==> src/rtl/clk_pattern_pkg.sv <==
// Shared types and defaults for the clock pattern generator.
//   state_t   : sequencer states (IDLE / RUN / STOP)
//   DEF_N_CH  : default number of generated clock channels
//   DEF_PAT_W : default maximum pattern length in bits
package clk_pattern_pkg;

    typedef enum logic [1:0] {
        ST_IDLE = 2'd0,
        ST_RUN  = 2'd1,
        ST_STOP = 2'd2
    } state_t;

    localparam int unsigned DEF_N_CH  = 2;
    localparam int unsigned DEF_PAT_W = 16;

endpackage

==> src/rtl/pattern_lane.sv <==
// One generated-clock channel: shadow and active pattern registers plus the
// registered bit select that drives the channel's clock output.
//   clk, rstn  : source clock, async active-low reset
//   stage_i    : capture pat_i into the shadow register
//   apply_i    : copy shadow into the active register (frame boundary / idle)
//   play_i     : sequencer is not idle; when low the output is forced to 0
//   pat_i      : pattern for this channel, bit 0 played first
//   cnt_i      : current bit position within the frame
//   gen_clk_o  : registered generated clock
module pattern_lane
    import clk_pattern_pkg::*;
#(
    parameter int unsigned  PAT_W = DEF_PAT_W,
    localparam int unsigned CW    = $clog2(PAT_W)
) (
    input  logic             clk,
    input  logic             rstn,
    input  logic             stage_i,
    input  logic             apply_i,
    input  logic             play_i,
    input  logic [PAT_W-1:0] pat_i,
    input  logic [CW-1:0]    cnt_i,
    output logic             gen_clk_o
);

    logic [PAT_W-1:0] shadow_q;
    logic [PAT_W-1:0] active_q;
    logic             gen_clk_q;

    // The output bit is taken from the active register as it stood before
    // this edge, so an apply on the wrap edge only affects the next frame.
    always_ff @(posedge clk or negedge rstn) begin
        if (!rstn) begin
            shadow_q  <= '0;
            active_q  <= '0;
            gen_clk_q <= 1'b0;
        end else begin
            if (stage_i) shadow_q <= pat_i;
            if (apply_i) active_q <= shadow_q;
            gen_clk_q <= play_i & active_q[cnt_i];
        end
    end

    assign gen_clk_o = gen_clk_q;

endmodule

==> src/rtl/clk_pattern_gen.sv <==
// Multi-channel programmable clock pattern generator. Each channel replays a
// pattern of pat_len+1 bits, one per clk cycle. New patterns are staged in a
// shadow and applied only at a frame boundary (or immediately while idle).
//   clk, rstn     : source clock, async active-low reset
//   en_i          : run request (level)
//   load_i        : single-cycle request to stage pat_in_i / pat_len_i
//   pat_in_i      : channel c pattern in bits [c*PAT_W +: PAT_W]
//   pat_len_i     : frame length minus 1
//   gen_clk_o     : registered generated clocks
//   frame_sync_o  : high while gen_clk_o shows bit 0
//   load_pend_o   : a staged pattern is waiting to be applied
//   load_ovf_o    : one-cycle pulse, a load was dropped
//   running_o     : sequencer is in RUN
module clk_pattern_gen
    import clk_pattern_pkg::*;
#(
    parameter int unsigned  N_CH  = DEF_N_CH,
    parameter int unsigned  PAT_W = DEF_PAT_W,
    localparam int unsigned CW    = $clog2(PAT_W)
) (
    input  logic                  clk,
    input  logic                  rstn,
    input  logic                  en_i,
    input  logic                  load_i,
    input  logic [N_CH*PAT_W-1:0] pat_in_i,
    input  logic [CW-1:0]         pat_len_i,
    output logic [N_CH-1:0]       gen_clk_o,
    output logic                  frame_sync_o,
    output logic                  load_pend_o,
    output logic                  load_ovf_o,
    output logic                  running_o
);

    state_t        state_q;
    logic [CW-1:0] cnt_q;
    logic [CW-1:0] len_act_q;
    logic [CW-1:0] len_shd_q;
    logic          load_pend_q;
    logic          load_pend_d;
    logic          load_ovf_q;
    logic          frame_sync_q;
    logic          running_q;

    logic          play;
    logic          wrap;
    logic          apply;
    logic          stage;

    // A load arriving on the same edge the pending shadow is consumed is
    // accepted, so the pending flag stays set for the new data.
    always_comb begin
        play        = (state_q != ST_IDLE);
        wrap        = play && (cnt_q == len_act_q);
        apply       = load_pend_q && (!play || wrap);
        stage       = load_i && (!load_pend_q || apply);
        load_pend_d = stage || (load_pend_q && !apply);
    end

    always_ff @(posedge clk or negedge rstn) begin
        if (!rstn) begin
            state_q      <= ST_IDLE;
            cnt_q        <= '0;
            len_act_q    <= CW'(PAT_W - 1);
            len_shd_q    <= '0;
            load_pend_q  <= 1'b0;
            load_ovf_q   <= 1'b0;
            frame_sync_q <= 1'b0;
            running_q    <= 1'b0;
        end else begin
            load_pend_q  <= load_pend_d;
            load_ovf_q   <= load_i && load_pend_q && !apply;
            frame_sync_q <= play && (cnt_q == '0);
            if (stage) len_shd_q <= pat_len_i;
            if (apply) len_act_q <= len_shd_q;

            case (state_q)
                ST_IDLE: begin
                    cnt_q <= '0;
                    if (en_i) begin
                        state_q   <= ST_RUN;
                        running_q <= 1'b1;
                    end
                end
                ST_RUN: begin
                    cnt_q <= wrap ? '0 : cnt_q + CW'(1);
                    // Dropping en on the wrap edge ends cleanly: no new frame starts.
                    if (!en_i) begin
                        state_q   <= wrap ? ST_IDLE : ST_STOP;
                        running_q <= 1'b0;
                    end
                end
                ST_STOP: begin
                    cnt_q <= wrap ? '0 : cnt_q + CW'(1);
                    if (en_i) begin
                        state_q   <= ST_RUN;
                        running_q <= 1'b1;
                    end else if (wrap) begin
                        state_q <= ST_IDLE;
                    end
                end
                default: begin
                    state_q   <= ST_IDLE;
                    cnt_q     <= '0;
                    running_q <= 1'b0;
                end
            endcase
        end
    end

    for (genvar c = 0; c < N_CH; c++) begin : g_lane
        pattern_lane #(.PAT_W(PAT_W)) u_lane (
            .clk       (clk),
            .rstn      (rstn),
            .stage_i   (stage),
            .apply_i   (apply),
            .play_i    (play),
            .pat_i     (pat_in_i[c*PAT_W +: PAT_W]),
            .cnt_i     (cnt_q),
            .gen_clk_o (gen_clk_o[c])
        );
    end

    assign frame_sync_o = frame_sync_q;
    assign load_pend_o  = load_pend_q;
    assign load_ovf_o   = load_ovf_q;
    assign running_o    = running_q;

endmodule

==> config.mk <==
export PLATFORM = asap7
export DESIGN_NAME = clk_pattern_gen
export DESIGN_NICKNAME = d
export VERILOG_FILES = /design/src/rtl/clk_pattern_pkg.sv /design/src/rtl/pattern_lane.sv /design/src/rtl/clk_pattern_gen.sv
export SDC_FILE = /design/constraint.sdc
export NUM_CORES = 1
export LEC_CHECK = 0
export BUFFER_PORTS_ARGS = -buffer_cell BUFx2_ASAP7_75t_R
export CAP_MARGIN = 20
export CORE_MARGIN = 2.5
export CORE_UTILIZATION = 59
export CORNER = TC
export CTS_CLUSTER_SIZE = 25
export DETAILED_ROUTE_END_ITERATION = 12
export MAX_ROUTING_LAYER = M5
export PLACE_DENSITY_LB_ADDON = 0.15
export SLEW_MARGIN = 0
export SYNTH_ARGS = -nofsm -noshare
export SYNTH_HDL_FRONTEND = slang
export SYNTH_SLANG_ARGS = --single-unit
==> constraint.sdc <==
# times in ps, capacitances in fF
create_clock -name clk -period 355 [get_ports clk]
set_input_delay 35.5 -clock clk [delete_from_list [all_inputs] [get_ports clk]]
set_output_delay 35.5 -clock clk [all_outputs]
set_load 1 [all_outputs]
==> flow_metrics.tcl, run 1 <==
set metrics [dict create \
    drive_gt1_share_pct 45.0 \
    fin_nets 592 \
    hold_class "input port to register" \
    cp-start-kind "register" \
    overflow 0 \
    arrival_ps 392 \
    endpoint_kind "register" \
    startpoint "len_act_q[2]" \
    io_buffers 45 \
    synth-main-ff-cell "DFFASRHQNx1" \
    vdd_drop_max_uv 4470 \
    ant_nets 0 \
    via_per_inst 6.04 \
    min_period_over_period_pct 97.2 \
    slew_headroom_pct 67.6 \
    leakagePower_uw 0.0480 \
    dp_hpwl_um 682 \
    die_area_um2 222 \
    period_minus_slack_ps 345 \
    synthTopCellsByCount "84 x DFFASRHQNx1, 61 x NAND2x1, 49 x OA21x2, 33 x AND2x2, 25 x AOI21x1" \
    syn2layout_area_growth_pct 25.1 \
    nFillCells 448 \
    avgSynthCellArea_um2 0.165 \
    synth.cell_area_um2 57.6 \
    critPathMaxFanout 48 \
    worst_slack_ps 10.0 \
    slew_violations 0 \
    ctsLongestPathBuffers 2 \
    synth.distinct_cells 23 \
    pre_cts_ws_ps 32.7 \
    rr_startpoint "len_act_q[2]" \
    min_from "en_i" \
    switchingPower_uw 349 \
    cts_tree "done" \
    fin_hold_ws_ps 1.72 \
    postSynthRegisterBits 84 \
    worstMarginPinSlew_ps 104 \
    intPower_uw 737 \
    final_cells 626 \
    initial_core_util_pct 62.1 \
    maxCapViolations 0 \
    clock.fmax_mhz 2900 \
    pwr-share-seq_pct 47.1 \
    ys_seq_area_share_pct 55.2 \
    comb_power_share_pct 36.7 \
    grt_pass1_vias 3434 \
    routed-via-count 3780 \
    crit_required_ps 402 \
    hold_viol 0 \
    track_usage_pct 7.20 \
    final-setup-viol-count 0 \
    yosys.area.top_type_share_pct 55.2 \
    synth_most_common_cell "DFFASRHQNx1" \
    rsz0062_at_grt "false" \
    first_pass_iters 4 \
    switching_share_pct 32.1 \
    dpl.cell_count 533 \
    synth.area.top_cells "DFFASRHQNx1 55%, NAND2x1 9.3%, OA21x2 8.7%" \
    root_buffer "BUFx2" \
    p_clk_share_pct 16.3 \
    crit_type "register to register" \
    die_height_um 14.9 \
    synthDominantAreaCellType "DFFASRHQNx1" \
    clock-sinks 84 \
    grt_pass1_wl_um 1650 \
    place_congestion 0.635 \
    cts.clk_slew.worst_paths_ps 39 \
    h-tree-depth 3 \
    ys_async_sr_fraction_pct 100 \
    wl_um 1010 \
    finalPower_uw 1090 \
    powerDensity_nw_per_um2 15100 \
    final.setup.tns_ps 0 \
    synth_cells 350 \
    post_drt_wl_per_cell_um 1.62 \
    cts_inserted_buffers 9 \
    row_count 35 \
    io_pins 46 \
    insertion_delay_ps 65 \
    die_w_um 14.9 \
    first_iter_violations 119 \
    coreArea_um2 92.9 \
    yosys_warnings 1 \
    drc 0 \
    grt_max_degree 49 \
    clock_skew_ps 7.12 \
    outcome "finished clean" \
    n_antenna_cell 0 \
]
[registers in the layout, indices dropped and copies added, names as in the netlist]
register                 flops
g_lane.u_lane.active_q      32
g_lane.u_lane.shadow_q      32
cnt_q                        4
len_act_q                    4
len_shd_q                    4
g_lane.u_lane.gen_clk_o      2
state_q                      2
frame_sync_o                 1
load_ovf_o                   1
load_pend_o                  1
running_o                    1
[layer usage]
layer  track usage, %  wire, µm  vias to the layer above
M7                  -         0                        -
M6                  -         0                        0
M5               2.46        45                        0
M4               2.34       113                       35
M3               10.0       487                      205
M2               12.4       367                     2081
M1                  -         -                     1459
[per-stage QoR]
stage	util [%]	area, µm²
2_1_floorplan	-	61.3
3_3_place_gp	69.6	64.7
3_5_place_dp	69.6	64.7
4_1_cts	76.1	70.7
5_1_grt	77.6	72.1
6_report	77.6	72.1
[kinds of logic (layout without fill, tap and decap cells)]
kind of cell,after synthesis,in the layout,share of synthesized area (%)
DFF,84,84,55.2
buffers and inverters,49,172,7.21
AOI/OAI and AO/OA,100,100,18.9
and+or+nand+nor,109,109,16.6
other,1,84,0.0759
xor gates and xnor gates,7,7,1.97
[timing repair]
| action | in CTS | in global routing |
|---|---|---|
| endpoints found under the hold margin | 76 | 20 |
| hold buffers | 58 | 20 |
| setup buffers | 0 | 0 |
| resized for setup | 0 | 0 |
[critical path, stage by stage (launching register included)]
cell,delay [ps]
DFFASRHQNx1,79
XOR2x1,34
OR4x1,66
AO21x2,41
BUFx6f,31
NAND2x1,26
OA21x2,26
[worst paths after layout]
path / end / depth (start not counted) / slack (ps)
min in group asynchronous: g_lane[1].u_lane.active_q[4] / 3 / 3
setup reg to reg: g_lane[0].u_lane.shadow_q[7] / 6 / 10
max in group asynchronous: g_lane[0].u_lane.shadow_q[6] / 4 / 253
setup / recovery: g_lane[0].u_lane.shadow_q[7] / 6 / 10
hold / removal: state_q[1] / 4 / 2
hold reg to reg: g_lane[0].u_lane.active_q[9] / 1 / 55
[area by class of cell]
class	count	area (µm²)	share of cell area, %
sequential	84	31.8	44.2
multi-input combinational	216	21.6	30.0
timing repair buffer	134	10.2	14.1
tie	84	3.67	5.10
tap	70	2.04	2.83
clock buffer	14	1.68	2.33
inverter	23	1.01	1.40
clock inverter	1	0.0875	0.121
[power by group through the flow]
stage | Combinational [µW] | Clock, µW | Sequential (µW)
6_report | 398 | 177 | 511
5_1_grt | 421 | 186 | 518
4_1_cts | 395 | 177 | 512
3_5_place_dp | 383 | 0 | 522
3_3_place_gp | 378 | 0 | 521
2_1_floorplan | 359 | 0 | 511
[placed cells by master, fill, tap and decap left out, types with 8 or more instances in the layout]
cell type,n
AO21x1,8
NAND2x1,61
INVx1,23
BUFx2,131
AND2x2,33
OA211x2,12
TIEHIx1,84
AOI21x1,25
DFFASRHQNx1,84
OA21x2,49
BUFx3,8
(Power assumes the default switching activity.)
==> inputs of run 2 (changes only) <==
--- a/config.mk
+++ b/config.mk
@@ -7,8 +7,10 @@
 export LEC_CHECK = 0
 export BUFFER_PORTS_ARGS = -buffer_cell BUFx2_ASAP7_75t_R
 export CAP_MARGIN = 20
+export CELL_PAD_IN_SITES_DETAIL_PLACEMENT = 1
+export CELL_PAD_IN_SITES_GLOBAL_PLACEMENT = 1
 export CORE_MARGIN = 2.5
-export CORE_UTILIZATION = 59
+export CORE_UTILIZATION = 49
 export CORNER = TC
 export CTS_CLUSTER_SIZE = 25
 export DETAILED_ROUTE_END_ITERATION = 12
==> flow_metrics.tcl, run 2 (same netlist as run 1, synthesis figures left out) <==
set metrics [dict create \
    outcome "finished clean" \
    die_height_um 15.8 \
    cts.clk_slew.worst_paths_ps 24 \
    routed-via-count 3576 \
    vdd_drop_max_uv 6280 \
    via_per_inst 6.00 \
    maxCapViolations 0 \
    crit_type "register to register" \
    h-tree-depth 3 \
    drive_gt1_share_pct 40.9 \
    cts_inserted_buffers 9 \
    design_area_um2 69.5 \
    slew_violations 0 \
    die_area_um2 251 \
    hold_viol 0 \
    initial_core_util_pct 50.7 \
    finalPower_uw 1080 \
    track_usage_pct 6.85 \
    place_congestion 0.605 \
    clock-sinks 84 \
    io_pins 46 \
    leakagePower_uw 0.0453 \
    worst_slack_ps 48.5 \
    period_minus_slack_ps 306 \
    grt_pass1_vias 3521 \
    clock.fmax_mhz 3260 \
    mostFrequentLayoutCells "84 x DFFASRHQNx1, 84 x TIEHIx1, 83 x BUFx2" \
    min_period_over_period_pct 86.3 \
    grt_pass1_wl_um 1710 \
    insertion_delay_ps 63 \
    grt_max_degree 56 \
    post_drt_wl_per_cell_um 1.78 \
    wl_um 1060 \
    cts_setup_buffers 0 \
    ant_nets 0 \
    dpl-instance-area_um2 64.9 \
    n_antenna_cell 0 \
    coreArea_um2 114 \
    first_pass_iters 4 \
    arrival_ps 353 \
    pre_cts_ws_ps 64.0 \
    reg.largest.list "g_lane.u_lane.active_q x32, g_lane.u_lane.shadow_q x32" \
    cts_tree "done" \
    root_buffer "BUFx4" \
    overflow 0 \
    row_count 39 \
    powerDensity_nw_per_um2 15500 \
    endpoint_kind "register" \
    critPathMaxFanout 44 \
    final.setup.tns_ps 0 \
    io_buffers 45 \
    cts_resized 0 \
    syn2layout_area_growth_pct 20.6 \
    first_iter_violations 69 \
    final-setup-viol-count 0 \
    cp-start-kind "register" \
    fin_nets 554 \
    drc 0 \
    fin_hold_ws_ps 4.79 \
    rsz0062_at_grt "false" \
    worstMarginPinSlew_ps 184 \
    crit_required_ps 401 \
    slew_headroom_pct 42.6 \
    hold_class "input port to async pin" \
    clock_skew_ps 3.97 \
    die_w_um 15.8 \
    ctsLongestPathBuffers 2 \
    dp_hpwl_um 764 \
]
==> run 2: worst paths after layout <==
kind | start | end | slack [ps] | cells past startpoint
max in group asynchronous | rstn | g_lane[0].u_lane.shadow_q[13] | 253 | 3
worst min register to register | g_lane[0].u_lane.active_q[9] | g_lane[0].u_lane.active_q[9] | 57 | 1
worst min-delay path | rstn | state_q[1] | 5 | 2
min in group clk | load_i | load_ovf_o | 6 | 3
worst max-delay path | len_act_q[2] | g_lane[1].u_lane.shadow_q[11] | 49 | 6
worst max register to register | len_act_q[2] | g_lane[1].u_lane.shadow_q[11] | 49 | 6
==> run 2: layer usage <==
layer,vias to the layer above,track usage [%],wire length [µm],share of wire (%)
M1,1384,-,-,-
M2,2046,10.9,413,39
M3,114,10.4,513,48
M4,32,2.26,87,8.2
M5,0,2.17,48,4.5
M6,0,-,0,0
M7,-,-,0,0
==> run 2: what timing repair did <==
action	4_1_cts	5_1_grt
endpoints found under the setup margin	0	0
hold buffers	39	0
hold endpoints to repair	51	0
==> run 2: area by class of cell <==
class                      instances  area, µm²
tie                               84       3.67
clock buffer                      12       1.50
timing repair buffer              96       7.36
sequential                        84       31.8
inverter                          23       1.01
clock inverter                     3      0.219
fill                             817       44.2
multi-input combinational        216       21.6
tap                               78       2.27
==> run 2: power breakdown <==
part / internal [µW] / leakage [µW] / switching [µW]
Combinational: 213 / 0.0275 / 178
Sequential: 435 / 0.0157 / 79.7
Clock: 82.0 / 0.00216 / 93.3
Total: 730 / 0.0453 / 351
==> run 2: critical path, stage by stage, from the launching register on <==
cell	delay, ps
DFFASRHQNx1	74
XOR2x1	32
OR4x1	42
AO21x2	30
BUFx6f	26
NAND2x1	28
OA21x2	25
==> run 2: through the flow <==
stage | util, % | cells
floorplan | - | 433
global placement | 57.1 | 542
detailed placement | 57.1 | 542
CTS | 61.1 | 596
global route | 61.1 | 596
finish | 61.1 | 596
==> inputs of run 3 (changes only) <==
--- a/config.mk
+++ b/config.mk
@@ -9,6 +9,7 @@
 export CAP_MARGIN = 20
 export CELL_PAD_IN_SITES_DETAIL_PLACEMENT = 1
 export CELL_PAD_IN_SITES_GLOBAL_PLACEMENT = 1
+export CORE_ASPECT_RATIO = 0.75
 export CORE_MARGIN = 2.5
 export CORE_UTILIZATION = 49
 export CORNER = TC
==> flow_metrics.tcl, run 3 (same netlist as run 1, synthesis figures left out) <==
set metrics [dict create \
    dpl.cell_count 532 \
    routed-via-count 3550 \
    final-setup-viol-count 0 \
    outcome "finished clean" \
    n_antenna_cell 0 \
    cp-start-kind "register" \
    dp_hpwl_um 777 \
    p_clk_share_pct 15.6 \
    first_pass_iters 4 \
    die_w_um 17.5 \
    final.setup.tns_ps 0 \
    mostFrequentLayoutCells "84 x DFFASRHQNx1, 84 x TIEHIx1, 83 x BUFx2" \
    powerDensity_nw_per_um2 15500 \
    die_area_um2 252 \
    clock.fmax_mhz 3330 \
    crit_required_ps 402 \
    overflow 0 \
    reg.largest.list "g_lane.u_lane.active_q x32, g_lane.u_lane.shadow_q x32" \
    io_buffers 45 \
    hold_viol 0 \
    syn2layout_area_growth_pct 20.2 \
    cts_setup_buffers 0 \
    pwr-share-seq_pct 47.8 \
    insertion_delay_ps 66 \
    io_pins 46 \
    worstMarginPinSlew_ps 183 \
    wl_m3_um 495 \
    intPower_uw 711 \
    first_iter_violations 75 \
    post_drt_wl_per_cell_um 1.86 \
    grt_pass1_wl_um 1790 \
    critPathMaxFanout 28 \
    endpoint_kind "register" \
    rsz0062_at_grt "false" \
    finalPower_uw 1070 \
    switchingPower_uw 363 \
    row_count 34 \
    drc 0 \
    die_height_um 14.4 \
    switching_share_pct 33.8 \
    h-tree-depth 3 \
    rr_startpoint "len_act_q[2]" \
    via_per_inst 6.05 \
    crit_type "register to register" \
    cts_inserted_buffers 9 \
    cts.clk_slew.worst_paths_ps 28 \
    clock_skew_ps 4.79 \
    wl_m2_um 462 \
    coreArea_um2 115 \
    initial_core_util_pct 50.3 \
    leakagePower_uw 0.0451 \
    wl_m4_um 92 \
    root_buffer "BUFx4" \
    wl_um 1090 \
    clock-sinks 84 \
    slew_headroom_pct 42.7 \
    period_minus_slack_ps 300 \
    startpoint "len_act_q[2]" \
    cts_hold_buffers 39 \
    min_period_over_period_pct 84.5 \
    vdd_drop_max_uv 3710 \
    track_usage_pct 7.04 \
    grt_max_degree 52 \
    ctsLongestPathBuffers 2 \
    arrival_ps 347 \
    place_congestion 0.566 \
    final_cells 587 \
    maxCapViolations 0 \
    fin_nets 554 \
    grt_pass1_vias 3536 \
    hold_class "input port to async pin" \
    comb_power_share_pct 36.6 \
    slew_violations 0 \
    cts_tree "done" \
    ant_nets 0 \
    cts_resized 0 \
    drive_gt1_share_pct 41.0 \
]
run 3: worst max-delay path, cell delays in order, from the launching register on:
cell and delay (ps):
DFFASRHQNx1 73, XOR2x1 31, OR4x1 42, AO21x2 30
BUFx3 41, NAND2x1 26, OA21x2 25
run 3: metal layers:
metal,global-route usage (%),share of wire [%]
M2,12.3,42
M3,9.89,45
M4,2.56,8.4
M5,1.82,3.5
M6,-,0
M7,-,0
run 3: per-stage QoR:
stage	instance area (µm²)	utilization (%)	setup WS [ps]	hold slack, ps
final	69.3	60.5	55.0	0.216
after global placement	64.6	56.4	66.2	57.7
after CTS	69.3	60.5	56.4	3.52
after floorplan	61.3	-	61.6	8.83
after detailed placement	64.6	56.4	62.5	58.1
after global routing	69.3	60.5	47.1	1.50
run 3: final timing paths:
check | cells past startpoint | end | slack [ps]
max | 6 | g_lane[0].u_lane.shadow_q[12] | 55
min | 2 | cnt_q[1] | 0.2
max reg2reg | 6 | g_lane[0].u_lane.shadow_q[12] | 55
min reg2reg | 1 | g_lane[1].u_lane.active_q[8] | 56
max in group asynchronous | 3 | g_lane[0].u_lane.active_q[8] | 254
min in group clk | 3 | load_ovf_o | 3
run 3: layout make-up:
class | count | area [µm²]
Clock inverter | 6 | 0.773
Sequential cell | 84 | 31.8
Inverter | 23 | 1.01
Tie cell | 84 | 3.67
Fill cell | 838 | 45.2
Clock buffer | 10 | 1.09
Timing Repair Buffer | 96 | 7.30
Tap cell | 68 | 1.98
Multi-Input combinational cell | 216 | 21.6
run 3: power by group through the flow:
stage,registers (µW),clock network (µW),logic [µW]
2_1_floorplan,511,0,359
3_3_place_gp,522,0,381
3_5_place_dp,524,0,386
4_1_cts,514,170,395
5_1_grt,521,178,416
6_report,514,168,393
